### config.mk
export PLATFORM = asap7
export DESIGN_NAME = mem_port_arbiter
export DESIGN_NICKNAME = d
export VERILOG_FILES = /design/src/rtl/mem_port_arbiter.sv
export SDC_FILE = /design/constraint.sdc
export NUM_CORES = 1
export LEC_CHECK = 0
export ABC_CLOCK_PERIOD_IN_PS = 202
export BUFFER_PORTS_ARGS = -buffer_cell BUFx2_ASAP7_75t_R
export CORE_MARGIN = 1.5
export CORE_UTILIZATION = 25
export CORNER = BC
export DETAILED_ROUTE_END_ITERATION = 12
export HOLD_SLACK_MARGIN = 15.0
export SETUP_SLACK_MARGIN = 15.0
export SYNTH_ARGS = -nofsm -noshare
export SYNTH_HDL_FRONTEND = slang
export SYNTH_SLANG_ARGS = --single-unit
### constraint.sdc
# times in ps, capacitances in fF
create_clock -name clk -period 202 [get_ports clk]
set_clock_uncertainty 20 [all_clocks]
set_input_delay 40.4 -clock clk [delete_from_list [all_inputs] [get_ports clk]]
set_output_delay 40.4 -clock clk [all_outputs]
set_load 1 [all_outputs]
### src/rtl/mem_port_arbiter.sv
// Shares one memory port between instruction fetch and the MEM stage.
// Round-robin on contention, with a watchdog for accesses that never complete.
module mem_port_arbiter #(
   parameter int BITSIZE = 32,
   parameter int TIMEOUT = 255,
   parameter int CNT_W   = 8
) (
   input  logic               clk,
   input  logic               resetn_i,
   input  logic [BITSIZE-1:0] IF_addr_i,
   input  logic               IF_read_i,
   output logic [BITSIZE-1:0] IF_data_o,
   output logic               IF_valid_o,
   output logic               IF_err_o,
   input  logic [BITSIZE-1:0] MEM_addr_i,
   input  logic [BITSIZE-1:0] MEM_data_i,
   input  logic               MEM_read_i,
   input  logic               MEM_write_i,
   input  logic [1:0]         MEM_write_size_i,
   output logic [BITSIZE-1:0] MEM_data_o,
   output logic               MEM_valid_o,
   output logic               MEM_err_o,
   output logic [BITSIZE-1:0] mem_addr_o,
   output logic [BITSIZE-1:0] mem_data_o,
   output logic               mem_read_o,
   output logic               mem_write_o,
   output logic [1:0]         mem_write_size_o,
   input  logic [BITSIZE-1:0] mem_data_i,
   input  logic               mem_valid_i
);

   typedef enum logic [1:0] {IDLE, ACCESS, RESP} state_t;

   state_t             state_q, state_d;
   logic               last_mem_q, last_mem_d;
   logic               owner_mem_q, owner_mem_d;
   logic [BITSIZE-1:0] addr_q, addr_d;
   logic [BITSIZE-1:0] wdata_q, wdata_d;
   logic [1:0]         size_q, size_d;
   logic               rd_q, rd_d;
   logic               wr_q, wr_d;
   logic [CNT_W-1:0]   cnt_q, cnt_d;
   logic [BITSIZE-1:0] if_data_q, if_data_d;
   logic [BITSIZE-1:0] mem_rdata_q, mem_rdata_d;
   logic               if_valid_q, if_valid_d;
   logic               if_err_q, if_err_d;
   logic               mem_valid_q, mem_valid_d;
   logic               mem_err_q, mem_err_d;

   logic               if_req;
   logic               mem_req;
   logic               pick_mem;
   logic [CNT_W:0]     cnt_inc;
   logic               to_hit;

   assign if_req   = IF_read_i;
   assign mem_req  = MEM_read_i | MEM_write_i;
   // On a tie, serve whoever did not win last time.
   assign pick_mem = mem_req & (~if_req | ~last_mem_q);
   assign cnt_inc  = {1'b0, cnt_q} + {{CNT_W{1'b0}}, 1'b1};
   assign to_hit   = (TIMEOUT != 0) &&
                     (cnt_inc == (CNT_W+1)'(TIMEOUT));

   always_comb begin
      state_d     = state_q;
      last_mem_d  = last_mem_q;
      owner_mem_d = owner_mem_q;
      addr_d      = addr_q;
      wdata_d     = wdata_q;
      size_d      = size_q;
      rd_d        = rd_q;
      wr_d        = wr_q;
      cnt_d       = cnt_q;
      if_data_d   = if_data_q;
      mem_rdata_d = mem_rdata_q;
      if_valid_d  = 1'b0;
      if_err_d    = 1'b0;
      mem_valid_d = 1'b0;
      mem_err_d   = 1'b0;
      unique case (state_q)
         IDLE: begin
            if (if_req | mem_req) begin
               owner_mem_d = pick_mem;
               last_mem_d  = pick_mem;
               cnt_d       = '0;
               state_d     = ACCESS;
               if (pick_mem) begin
                  addr_d  = MEM_addr_i;
                  wdata_d = MEM_data_i;
                  size_d  = MEM_write_size_i;
                  wr_d    = MEM_write_i;
                  rd_d    = ~MEM_write_i;
               end else begin
                  addr_d  = IF_addr_i;
                  wdata_d = '0;
                  size_d  = 2'b10;
                  wr_d    = 1'b0;
                  rd_d    = 1'b1;
               end
            end
         end
         ACCESS: begin
            if (mem_valid_i || to_hit) begin
               rd_d    = 1'b0;
               wr_d    = 1'b0;
               state_d = RESP;
               if (owner_mem_q) begin
                  mem_valid_d = 1'b1;
                  mem_err_d   = ~mem_valid_i;
               end else begin
                  if_valid_d = 1'b1;
                  if_err_d   = ~mem_valid_i;
               end
            end
            if (mem_valid_i) begin
               if (rd_q && owner_mem_q) mem_rdata_d = mem_data_i;
               if (rd_q && !owner_mem_q) if_data_d = mem_data_i;
            end else begin
               cnt_d = cnt_inc[CNT_W-1:0];
               if (to_hit && owner_mem_q) mem_rdata_d = '0;
               if (to_hit && !owner_mem_q) if_data_d = '0;
            end
         end
         RESP: state_d = IDLE;
         default: state_d = IDLE;
      endcase
   end

   always_ff @(posedge clk or negedge resetn_i) begin
      if (!resetn_i) begin
         state_q     <= IDLE;
         last_mem_q  <= 1'b0;
         owner_mem_q <= 1'b0;
         addr_q      <= '0;
         wdata_q     <= '0;
         size_q      <= '0;
         rd_q        <= 1'b0;
         wr_q        <= 1'b0;
         cnt_q       <= '0;
         if_data_q   <= '0;
         mem_rdata_q <= '0;
         if_valid_q  <= 1'b0;
         if_err_q    <= 1'b0;
         mem_valid_q <= 1'b0;
         mem_err_q   <= 1'b0;
      end else begin
         state_q     <= state_d;
         last_mem_q  <= last_mem_d;
         owner_mem_q <= owner_mem_d;
         addr_q      <= addr_d;
         wdata_q     <= wdata_d;
         size_q      <= size_d;
         rd_q        <= rd_d;
         wr_q        <= wr_d;
         cnt_q       <= cnt_d;
         if_data_q   <= if_data_d;
         mem_rdata_q <= mem_rdata_d;
         if_valid_q  <= if_valid_d;
         if_err_q    <= if_err_d;
         mem_valid_q <= mem_valid_d;
         mem_err_q   <= mem_err_d;
      end
   end

   assign IF_data_o        = if_data_q;
   assign IF_valid_o       = if_valid_q;
   assign IF_err_o         = if_err_q;
   assign MEM_data_o       = mem_rdata_q;
   assign MEM_valid_o      = mem_valid_q;
   assign MEM_err_o        = mem_err_q;
   assign mem_addr_o       = addr_q;
   assign mem_data_o       = wdata_q;
   assign mem_read_o       = rd_q;
   assign mem_write_o      = wr_q;
   assign mem_write_size_o = size_q;

endmodule

Word level (Yosys, flattened, before mapping)
Cells that the tools add are included. W data, S select, Z words.

Mux-type cells: 34. Bitwise gates (word level): 8. Reduce and logical (&&, ||, !) cells: 16. Eq/ne operators: 7. Add/sub/neg operators: 1.

Operators with widths (count): $mux W32 (8); $mux W1 (17); $mux W8 (2); $pmux W8 S2 (1); $reduce_and A3 Y1 (4); $add A8 B1 Y9 const B (1); $eq A9 B8 Y1 const B (1); $mux W2 (3); $ne A2 B2 Y1 const B (3); $reduce_bool A2 Y1 (3); $logic_and A1 B1 Y1 (4); $ne A2 B1 Y1 const B (2); $not A1 Y1 (4); $pmux W1 S2 (2); $pmux W2 S2 (1); $reduce_and A2 Y1 (2); $or A1 B1 Y1 (3); $eq A2 B1 Y1 const B (1); $logic_not A2 Y1 (1); $and A1 B1 Y1 (1); $logic_not A1 Y1 (1); $logic_or A1 B1 Y1 (1).

Output and inout port bits: 136. Bits in registers: 147.

Depth between registers and ports, before layout
Gate-level depths: netlist of run 1.

Word-level depth: 6. Mapped depth: 7. Gate-level depth less buffers: 4.

Worst setup path before layout of run 1
No wires, ideal clock.

Path kind: flip-flop to flip-flop. Start point: reg cnt_q[3]. End point: reg if_data_q[10], in the netlist IF_data_o[10]. Library setup time: 5.7 ps. Clock period less this slack: 217.4 ps. Path buffers: 1. Path slack: -15.4 ps. Arrival: 191.7 ps. Data required time: 176.3 ps. Cell stages (with the launch flop): 6. Cells stage by stage: DFFASRHQNx1 OR5x1 OR5x1 AO21x2 BUFx6f AO32x1.

Longest elaborated chain between the ends: 5.

Ends and longest elaborated chain: from (decl) (RTL line 42) `logic [CNT_W-1:0] cnt_q, cnt_d;`; from (signal assigned) (RTL line 155) `cnt_q <= cnt_d;`; $add A8 B1 Y9 (RTL line 60) `assign cnt_inc = {1'b0, cnt_q} + {{CNT_W{1'b0}}, 1'b1};`; $eq A9 B8 Y1 (RTL line 62) `(cnt_inc == (CNT_W+1)'(TIMEOUT));`; $logic_and A1 B1 Y1 (RTL line 121) `if (to_hit && !owner_mem_q) if_data_d = '0;`; $reduce_bool A2 Y1 (no source line); $reduce_and A3 Y1 (no source line); to (signal assigned) (RTL line 156) `if_data_q <= if_data_d;`; to (decl) (RTL line 43) `logic [BITSIZE-1:0] if_data_q, if_data_d;`.

Every way passes these cells. A chain may end at the register's enable or synchronous reset.

Worst setup path after layout of run 1
Same ends and word-level chain as after synthesis.

==> results.yml, run 1 <==
timing:
  slew_violations: 0
  final.min_clock_period_ps: 214
  report.final.setup_viol: 64
  grt_setup_unrepaired: "true"
  worst_pin_slew_ps: 93.1
  max_slew_margin_pct: 70.9
  fin_setup_tns_ps: -578
  final-hold-violation-count: 0
  post-route-worst-setup-slack_ps: -12.1
  maxClockFrequency_mhz: 4670
  finalCritPeriodShare_pct: 106
finish:
  antenna-diode-count: 0
  utilization_pct: 45.0
  nNetsFinal: 1725
  post_route_cells_drive_above_1_share_pct: 57.7
  number_of_filler_cells_placed_in_the_layout: 1720
  stdcell_count: 1748
  syn2layout_area_growth_pct: 77.8
place:
  dp_hpwl_mm: 2.11
  numPortBuffers: 271
  place_congestion: 0.557
  place_ws_ps: -4.79
  placed_cells: 1236
drt:
  vias: 10500
  top_signal_layer_used: "M5"
  drt-total-wl_mm: 3.39
  total_m4_wirelength_after_detailed_routing_um: 375
  routed_wire_length_on_m3_mm: 1.70
  routed_wire_length_per_instance_um: 1.94
  route.detailed.vias_per_inst: 6.01
  routedLengthm2_mm: 1.15
  detailedRoute.firstIterationViolations: 218
  firstDrtPassIters: 4
  drcViolationCount: 0
  final_antenna_net_count: 0
yosys:
  largest_family_of_logic_cells_by_synthesized_area: "compound AO/OA/AOI/OAI gates"
  synth_top_area_share_pct: 56.4
  top_count_cell_post_synth: "DFFASRHQNx1_ASAP7_75t_R"
  yosysTopAreaCell: "DFFASRHQNx1_ASAP7_75t_R"
  synth.top_cells.by_area: "DFFASRHQNx1_ASAP7_75t_R, AO32x1_ASAP7_75t_R, INVx1_ASAP7_75t_R"
  yosysWarnings: 1
  ys_dominant_reg_cell: "DFFASRHQNx1_ASAP7_75t_R"
  synthSimpleGateAreaFrac_pct: 9.86
  synthesized_flop_and_latch_total: 147
  yosysUniqueCellTypes: 23
  post_synth_most_frequent_cells: "DFFASRHQNx1_ASAP7_75t_R, INVx1_ASAP7_75t_R, AO21x1_ASAP7_75t_R, AO32x1_ASAP7_75t_R, BUFx2_ASAP7_75t_R"
  synthesized_instance_count: 669
  synth_fa_ha_area_share_pct: 0
  synth-xor-area-share_pct: 0.162
  complex_gate_fraction_of_the_synthesized_area_pct: 22.8
  post_synthesis_instance_area_sq_um: 98.8
  synth.yosys.seq_area_share_pct: 56.4
  syn_avg_cell_area_sq_um: 0.148
  fraction_of_registers_with_async_set_or_reset_after_synthesis_pct: 100
global_route:
  grt_start_max_net_pins: 65
  first_global_vias: 9108
  grt_remaining_overflow: 0
  gr-usage-all-layers_pct: 7.04
  grt_first_pass_wirelength_mm: 4.77
power:
  comb_power_share_pct: 52.5
  peakVddDrop_uv: 11000
  power.leakage_nw: 89.0
  power_frac_clock_pct: 16.6
  switching_share_pct: 33.3
  power_report.internal_total_w: 0.00431
  power.net_switching_w: 0.00215
  totalPowerFinal_w: 0.00645
  power-per-cell-area_mw_per_mm2: 36700
  pwr-share-seq_pct: 30.8
die:
  floorplan.die.width_um: 22.9
  die_area_sq_um: 523
  placeableCoreArea_sq_um: 391
  placement_rows: 73
  fp.dieH_um: 22.9
  initial_utilization_pct: 25.3
  num_io_pins: 272
critical_path:
  crit_chain: "OR5x1 -> OR5x1 -> AO21x2 -> BUFx6f -> AO32x1"
  cpMostUsedCell: "OR5x1_ASAP7_75t_R"
  arrival_ps: 251
  cp_max_stage_delay_ps: 43
  worst-path-max-fanout: 10
  cp-end-kind: "flop"
  timing_worst_setup_path_type: "flop to flop"
  r2r_slack_ps: -12
  crit_path_start_kind: "flop"
  worstPathRequired_ps: 239
  timing.critical_path.slowest_stage_cell: "DFFASRHQNx1_ASAP7_75t_R"
clocking:
  tritoncts: "done"
  clock_latency_ps: 63
  cts.reportedPaths.clkPinSlew_ps: 15
  cts-buffers-inserted: 17
  cts_root_buf: "BUFx4_ASAP7_75t_R"
  max_h_tree_level: 4
  cts.sink_count: 147
  max_clock_buf_depth: 2
outcome:
  run_status: "finished with violations"
  failing_checks: "negative setup slack"
min_path:
  min_path_type: "input port to flop"
job:
  maxCapViolCount: 0
-- routing by layer --
metal / GRT usage (%) / vias to the layer above
M4: 3.05 / 157
M2: 14.9 / 5580
M6: 0 / 0
M1: - / 3967
M5: 2.54 / 0
M7: 0 / -
M3: 14.0 / 808
-- state kept, by name, indices dropped and copies added, names as in the netlist, 2 cells and up --
register          flops
mem_data_o           32
MEM_data_o           32
mem_addr_o           32
state_q               2
cnt_q                 8
IF_data_o            32
mem_write_size_o      2
-- worst max-delay path, delay by kind of cell, from the launching register on --
kind | cells | cell delay, ps
buffers and inverters | 1 | 20
DFF | 1 | 43
AOI/OAI and AO/OA | 2 | 50
and+or+nand+nor | 2 | 73
-- placed cells by master (no fill, tap or decap), drive strengths merged, types with 4 or more instances in the layout --
master	instances
AO21	72
NAND2	36
DFFASRHQN	147
AND4	4
OR3	7
INV	151
AND3	44
OA211	33
OA21	37
BUF	829
TIEHI	147
OAI21	5
AO32	64
OR5	4
AND2	6
CKINVDC	4
-- cells by family (layout without fill, tap and decap cells) --
| family | count (synthesis) | in the layout |
|---|---|---|
| xor gates and xnor gates | 1 | 1 |
| buffers and inverters | 197 | 984 |
| DFF | 147 | 147 |
| and+or+nand+nor | 109 | 109 |
| other | 1 | 147 |
| AOI/OAI and AO/OA | 214 | 214 |
-- through the flow --
step | hold slack (ps) | cell area (sq um)
2_1_floorplan | 3.50 | 106
3_3_place_gp | 22.7 | 131
3_5_place_dp | 22.8 | 131
4_1_cts | -17.4 | 161
5_1_grt | 15.0 | 176
6_report | 18.1 | 176
-- timing repair --
item,CTS,global route
setup endpoints to repair,235,241
pin swaps,7,9
endpoints found under the hold margin,292,80
cloned,1,1
setup buffers,33,22
resized for setup,140,8
hold buffers,261,162
-- final cells by class --
cell class                 count  area [sq um]  share of cell area (%)
timing repair buffer         808          64.4                    36.7
tap                          146          4.26                    2.42
tie                          147          6.43                    3.66
clock inverter                11          1.95                    1.11
sequential                   147          55.7                    31.7
multi-input combinational    324          32.5                    18.5
clock buffer                  21          3.97                    2.26
inverter                     144          6.30                    3.59
-- power by group through the flow --
stage,Combinational (W),Clock (W),Sequential (W)
4_1_cts,0.00314,0.00109,0.00199
3_5_place_dp,0.00263,0,0.00203
2_1_floorplan,0.00168,0,0.00202
3_3_place_gp,0.00262,0,0.00203
6_report,0.00339,0.00107,0.00199
5_1_grt,0.00355,0.00113,0.00201
-- path summary, 6_finish.rpt --
check | start | endpoint | cells past startpoint
worst max-delay path | cnt_q[3]$_DFFE_PN0P_ | IF_data_o[10]$_DFFE_PN0P_ | 5
worst min-delay path | IF_addr_i[12] | mem_addr_o[12]$_DFFE_PN0P_ | 6
worst max register to register | cnt_q[3]$_DFFE_PN0P_ | IF_data_o[10]$_DFFE_PN0P_ | 5
worst min register to register | IF_data_o[13]$_DFFE_PN0P_ | IF_data_o[13]$_DFFE_PN0P_ | 2
max in group asynchronous | resetn_i | IF_data_o[16]$_DFFE_PN0P_ | 7
min in group asynchronous | resetn_i | IF_data_o[25]$_DFFE_PN0P_ | 6
Note: power is estimated with default switching activity, not from simulation.
==> inputs of run 2 (changes only) <==
--- a/config.mk
+++ b/config.mk
@@ -10,6 +10,7 @@
 export CORE_MARGIN = 1.5
 export CORE_UTILIZATION = 25
 export CORNER = BC
+export CTS_BUF_LIST = BUFx8_ASAP7_75t_R
 export DETAILED_ROUTE_END_ITERATION = 12
 export HOLD_SLACK_MARGIN = 15.0
 export SETUP_SLACK_MARGIN = 15.0
==> run 2 against run 1 <==
  * The flow still finishes with violations (negative setup slack)
  * Hold slack better by 0.26 ps
  * Core utilization down 4.3 points
  * Non-clock buffer count fell by 190
  * Fmax is 1.3% higher
  * Die area stayed put
  * Combinational power down 16%
  * Critical path type unchanged
  * Highest routed layer unchanged
==> results.yml, run 2 (synthesized netlist as in run 1, its figures left out) <==
outcome:
  run_status: "finished with violations"
  failing_checks: "negative setup slack"
critical_path:
  r2r_end: "MEM_data_o[29]$_DFFE_PN0P_"
  cpMostUsedCell: "OR5x1_ASAP7_75t_R"
  critical_path.top_delay_family: "simple AND/OR/NAND/NOR gates"
  timing.critical_path.slowest_stage_cell: "DFFASRHQNx1_ASAP7_75t_R"
  arrival_ps: 235
  r2r_slack_ps: -9
  worstSetupStartpoint: "cnt_q[3]$_DFFE_PN0P_"
  worstPathRequired_ps: 226
  crit_path_buffers_inverters: 1
  cp-end-kind: "flop"
  r2r_start: "cnt_q[3]$_DFFE_PN0P_"
  cp_max_stage_delay_ps: 44
  worst-path-max-fanout: 12
  crit_chain: "OR5x1 -> OR5x1 -> AO21x2 -> BUFx6f -> AO32x1"
  timing_worst_setup_path_type: "flop to flop"
  crit_path_start_kind: "flop"
  worstRegToRegCells: 5
finish:
  nNetsFinal: 1535
  syn2layout_area_growth_pct: 60.7
  commonest_non_fill_non_tap_cells_in_the_layout: "BUFx2_ASAP7_75t_R, DFFASRHQNx1_ASAP7_75t_R, TIEHIx1_ASAP7_75t_R"
  most_common_cell_after_layout_fill_and_taps_aside: "BUFx2_ASAP7_75t_R"
  antenna-diode-count: 0
  post_route_cells_drive_above_1_share_pct: 51.8
  number_of_filler_cells_placed_in_the_layout: 1867
  stdcell_count: 1558
die:
  placeableCoreArea_sq_um: 391
  fp.dieH_um: 22.9
  floorplan.die.width_um: 22.9
  die_area_sq_um: 523
  initial_utilization_pct: 25.3
  num_io_pins: 272
  placement_rows: 73
place:
  dp_hpwl_mm: 2.11
  placed_cells: 1236
  place_congestion: 0.557
  numPortBuffers: 271
min_path:
  whs_endpoint: "mem_addr_o[13]$_DFFE_PN0P_"
  holdCritStartpoint: "MEM_addr_i[13]"
  min_path_type: "input port to flop"
  min_delay_path_depth: 4
clocking:
  max_h_tree_level: 4
  max_clock_buf_depth: 2
  clock_latency_ps: 50
  tritoncts: "done"
  cts_root_buf: "BUFx8_ASAP7_75t_R"
  cts-buffers-inserted: 17
  cts.sink_count: 147
  cts.reportedPaths.clkPinSlew_ps: 17
timing:
  final-hold-violation-count: 0
  maxClockFrequency_mhz: 4730
  slew_violations: 0
  grt_setup_unrepaired: "true"
  hold_ws_ps: 18.3
  max_slew_margin_pct: 63.5
  post-route-worst-setup-slack_ps: -9.37
  finalCritPeriodShare_pct: 105
  report.final.setup_viol: 62
  worst_pin_slew_ps: 117
  final.min_clock_period_ps: 211
drt:
  route.detailed.vias_per_inst: 6.08
  routed_wire_length_per_instance_um: 1.95
  final_antenna_net_count: 0
  detailedRoute.firstIterationViolations: 211
  vias: 9467
  routed_wire_length_on_m3_mm: 1.46
  routedLengthm2_mm: 1.10
  drcViolationCount: 0
  firstDrtPassIters: 4
  drt-total-wl_mm: 3.04
  total_m4_wirelength_after_detailed_routing_um: 329
global_route:
  grt_start_max_net_pins: 65
  grt_remaining_overflow: 0
  first_global_vias: 8880
  grt_first_pass_wirelength_mm: 4.68
  gr-usage-all-layers_pct: 6.91
power:
  totalPowerFinal_w: 0.00582
  peakVddDrop_uv: 9090
  power.leakage_nw: 75.9
  power-per-cell-area_mw_per_mm2: 36700
job:
  maxCapViolCount: 0
## run 2: stage by stage
stage | TNS, ps | setup WS (ps) | utilization, % | cell area, sq um
after detailed placement | -198 | -4.79 | 33.6 | 131
final | -458 | -9.37 | 40.6 | 159
after floorplan | -700 | -11.7 | - | 106
after global routing | -735 | -14.4 | 40.6 | 159
after global placement | -155 | -3.94 | 33.6 | 131
after CTS | -396 | -7.81 | 39.9 | 156
## run 2: worst reg2reg max path, stage by stage (launching register included)
cell	delay, ps
DFFASRHQNx1_ASAP7_75t_R	44
OR5x1_ASAP7_75t_R	37
OR5x1_ASAP7_75t_R	36
AO21x2_ASAP7_75t_R	26
BUFx6f_ASAP7_75t_R	19
AO32x1_ASAP7_75t_R	25
## run 2: worst max path at each step
| stage | endpoint | slack, ps | cells after the start |
|---|---|---|---|
| floorplan | IF_data_o[10]$_DFFE_PN0P_ | -12 | 5 |
| global placement | MEM_data_o[24]$_DFFE_PN0P_ | -4 | 5 |
| detailed placement | IF_data_o[29]$_DFFE_PN0P_ | -5 | 5 |
| CTS | MEM_data_o[20]$_DFFE_PN0P_ | -8 | 5 |
| global route | MEM_data_o[29]$_DFFE_PN0P_ | -14 | 5 |
| finish | MEM_data_o[29]$_DFFE_PN0P_ | -9 | 5 |
## run 2: timing repair
action,4_1_cts,5_1_grt
endpoints found under the setup margin,95,139
gates resized for setup,4,7
pin swaps,8,5
endpoints found under the hold margin,283,16
setup buffers,3,15
hold buffers,255,16
cloned,1,0
## run 2: power by group
part | leakage, nW | switching, W | total (W) | internal (W)
clock | 3.94 | 0.000472 | 0.000960 | 0.000489
combinational | 55.3 | 0.00133 | 0.00286 | 0.00153
sequential | 16.7 | 0.000210 | 0.00200 | 0.00179
total | 75.9 | 0.00201 | 0.00582 | 0.00381
## run 2: layout make-up
cell class / count / area [sq um] / area share [%]
clock buffers: 20 / 3.50 / 2.20
well taps: 146 / 4.26 / 2.68
inverters: 144 / 6.30 / 3.97
flip-flops and latches: 147 / 55.7 / 35.1
repair buffers: 618 / 48.1 / 30.3
clock inverters: 12 / 2.00 / 1.26
multi-input cells: 324 / 32.5 / 20.5
tie cells: 147 / 6.43 / 4.05
## run 2: metal layers
metal	share of wire, %	GRT usage [%]	vias up
M7	0	0	-
M6	0	0	0
M5	4.8	2.43	0
M4	11	2.91	153
M3	48	13.7	645
M2	36	14.9	5082
M1	-	-	3587
==> inputs of run 3 (changes only) <==
--- a/config.mk
+++ b/config.mk
@@ -6,7 +6,7 @@
 export NUM_CORES = 1
 export LEC_CHECK = 0
 export ABC_CLOCK_PERIOD_IN_PS = 202
-export BUFFER_PORTS_ARGS = -buffer_cell BUFx2_ASAP7_75t_R
+export BUFFER_PORTS_ARGS = -buffer_cell BUFx4_ASAP7_75t_R
 export CORE_MARGIN = 1.5
 export CORE_UTILIZATION = 25
 export CORNER = BC
==> run 3 against run 2 <==
  * The run still ends with negative setup slack unresolved
  * Flip-flop and latch count unchanged
  * First-iteration DRC count fell by 9.5%
  * Non-clock buffer count rose by 13
  * Design area up 9.2%
  * Routed wire length increased by 6.1%
  * Sequential power hardly changed
  * Sequential share of layout area shrank 2.9 points
  * Critical path depth unchanged
  * Fmax up 2.1%
  * Critical path type unchanged
==> results.yml, run 3 (synthesized netlist as in run 1, its figures left out) <==
finish:
  utilization_pct: 44.4
  syn2layout_area_growth_pct: 75.4
  post_route_cells_drive_above_1_share_pct: 54.5
  most_common_cell_after_layout_fill_and_taps_aside: "BUFx2_ASAP7_75t_R"
  nNetsFinal: 1548
  commonest_non_fill_non_tap_cells_in_the_layout: "BUFx2_ASAP7_75t_R, BUFx4_ASAP7_75t_R, DFFASRHQNx1_ASAP7_75t_R, TIEHIx1_ASAP7_75t_R, INVx1_ASAP7_75t_R"
  antenna-diode-count: 0
min_path:
  holdCritStartpoint: "MEM_data_i[28]"
  min_path_type: "input port to flop"
drt:
  drt-total-wl_mm: 3.22
  vias: 9618
  routed_wire_length_per_instance_um: 2.05
  route.detailed.vias_per_inst: 6.12
  firstDrtPassIters: 4
  drcViolationCount: 0
  final_antenna_net_count: 0
  detailedRoute.firstIterationViolations: 191
job:
  maxCapViolCount: 0
global_route:
  grt_first_pass_wirelength_mm: 4.71
  grt.m4_usage_pct: 3.84
  grt_remaining_overflow: 0
  first_global_vias: 8973
  m3_usage_pct: 13.6
  grt_use_m2_pct: 14.5
  gr-usage-all-layers_pct: 6.98
  global_route.peak_usage_layer: "M2"
  grt_start_max_net_pins: 63
power:
  totalPowerFinal_w: 0.00682
  power.leakage_nw: 91.8
  peakVddDrop_uv: 8570
  power-per-cell-area_mw_per_mm2: 39300
clocking:
  tritoncts: "done"
  cts-buffers-inserted: 17
  cts.reportedPaths.clkPinSlew_ps: 15
  clock_latency_ps: 53
  max_clock_buf_depth: 2
  cts_root_buf: "BUFx8_ASAP7_75t_R"
  max_h_tree_level: 4
  cts.sink_count: 147
place:
  place_congestion: 0.553
  place_ws_ps: -5.30
  dp_hpwl_mm: 2.14
  numPortBuffers: 271
critical_path:
  r2r_start: "cnt_q[3]$_DFFE_PN0P_"
  worstSetupStartpoint: "cnt_q[3]$_DFFE_PN0P_"
  arrival_ps: 232
  timing_worst_setup_path_type: "flop to flop"
  cp_max_stage_delay_ps: 43
  crit_path_start_kind: "flop"
  worstPathRequired_ps: 227
  crit_path_buffers_inverters: 1
  worst-path-max-fanout: 13
  cp-end-kind: "flop"
  timing.critical_path.slowest_stage_cell: "DFFASRHQNx1_ASAP7_75t_R"
  critical_path.top_delay_family: "simple AND/OR/NAND/NOR gates"
  crit_chain: "OR5x1 -> OR5x1 -> AO21x2 -> BUFx6f -> AO32x1"
  cpMostUsedCell: "OR5x1_ASAP7_75t_R"
outcome:
  run_status: "finished with violations"
  failing_checks: "negative setup slack"
timing:
  maxClockFrequency_mhz: 4830
  report.final.setup_viol: 60
  max_slew_margin_pct: 77.1
  grt_setup_unrepaired: "true"
  finalCritPeriodShare_pct: 102
  slew_violations: 0
  worst_pin_slew_ps: 73.1
  post-route-worst-setup-slack_ps: -4.98
  final.min_clock_period_ps: 207
  final-hold-violation-count: 0
die:
  num_io_pins: 272
  fp.dieH_um: 22.9
  floorplan.die.width_um: 22.9
  placeableCoreArea_sq_um: 391
  placement_rows: 73
  die_area_sq_um: 523
  initial_utilization_pct: 25.3
run 3: changes by cell type in the layout (fill, tap and decap cells not counted), sizes merged:
cell / before / now
BUF: 638 / 650
CKINVDC: 4 / 5
run 3: power breakdown:
group	internal, W	switching [W]	total, W
sequential	0.00179	0.000213	0.00200
combinational	0.00227	0.00157	0.00384
clock	0.000477	0.000500	0.000978
run 3: worst register-to-register path: stages, from the launching register on:
cell and delay [ps]:
DFFASRHQNx1_ASAP7_75t_R 43, OR5x1_ASAP7_75t_R 37, OR5x1_ASAP7_75t_R 31, AO21x2_ASAP7_75t_R 25, BUFx6f_ASAP7_75t_R 17, AO32x1_ASAP7_75t_R 27
run 3: metal layers:
layer	wire, um	part of all wire, %
M5	143	4.4
M3	1570	49
M6	0	0
M4	380	12
M2	1130	35
M7	0	0
run 3: layout make-up:
| type | instances | area (sq um) |
|---|---|---|
| fill | 1831 | 217 |
| timing repair buffer | 631 | 60.5 |
| sequential | 147 | 55.7 |
| multi-input combinational | 324 | 34.3 |
| tie | 147 | 6.43 |
| inverter | 144 | 6.31 |
| tap | 146 | 4.26 |
| clock buffer | 19 | 3.32 |
| clock inverter | 13 | 2.42 |
run 3: path summary, 6_finish.rpt:
kind	endpoint	slack, ps	depth (start not counted)
max	MEM_data_o[20]$_DFFE_PN0P_	-5	5
min	mem_data_o[28]$_DFFE_PN0P_	17	5
max reg2reg	MEM_data_o[20]$_DFFE_PN0P_	-5	5
min reg2reg	MEM_data_o[24]$_DFFE_PN0P_	26	2
max in group asynchronous	IF_data_o[19]$_DFFE_PN0P_	102	5
min in group asynchronous	owner_mem_q$_DFFE_PN0P_	22	5
run 3: timing repair:
action | CTS | global route
setup buffers | 8 | 35
setup endpoints to repair | 87 | 182
pin swaps | 6 | 74
cloned | 0 | 20
gates resized for setup | 5 | 138
hold buffers | 239 | 1
endpoints found under the hold margin | 234 | 1
run 3: metrics by stage:
step,cell area (sq um),hold WS [ps],setup TNS (ps),instances
2_1_floorplan,106,3.50,-700,815
3_3_place_gp,139,22.9,-131,1236
3_5_place_dp,139,22.3,-141,1236
4_1_cts,163,15.2,-333,1515
5_1_grt,173,15.6,-472,1571
6_report,173,17.2,-125,1571
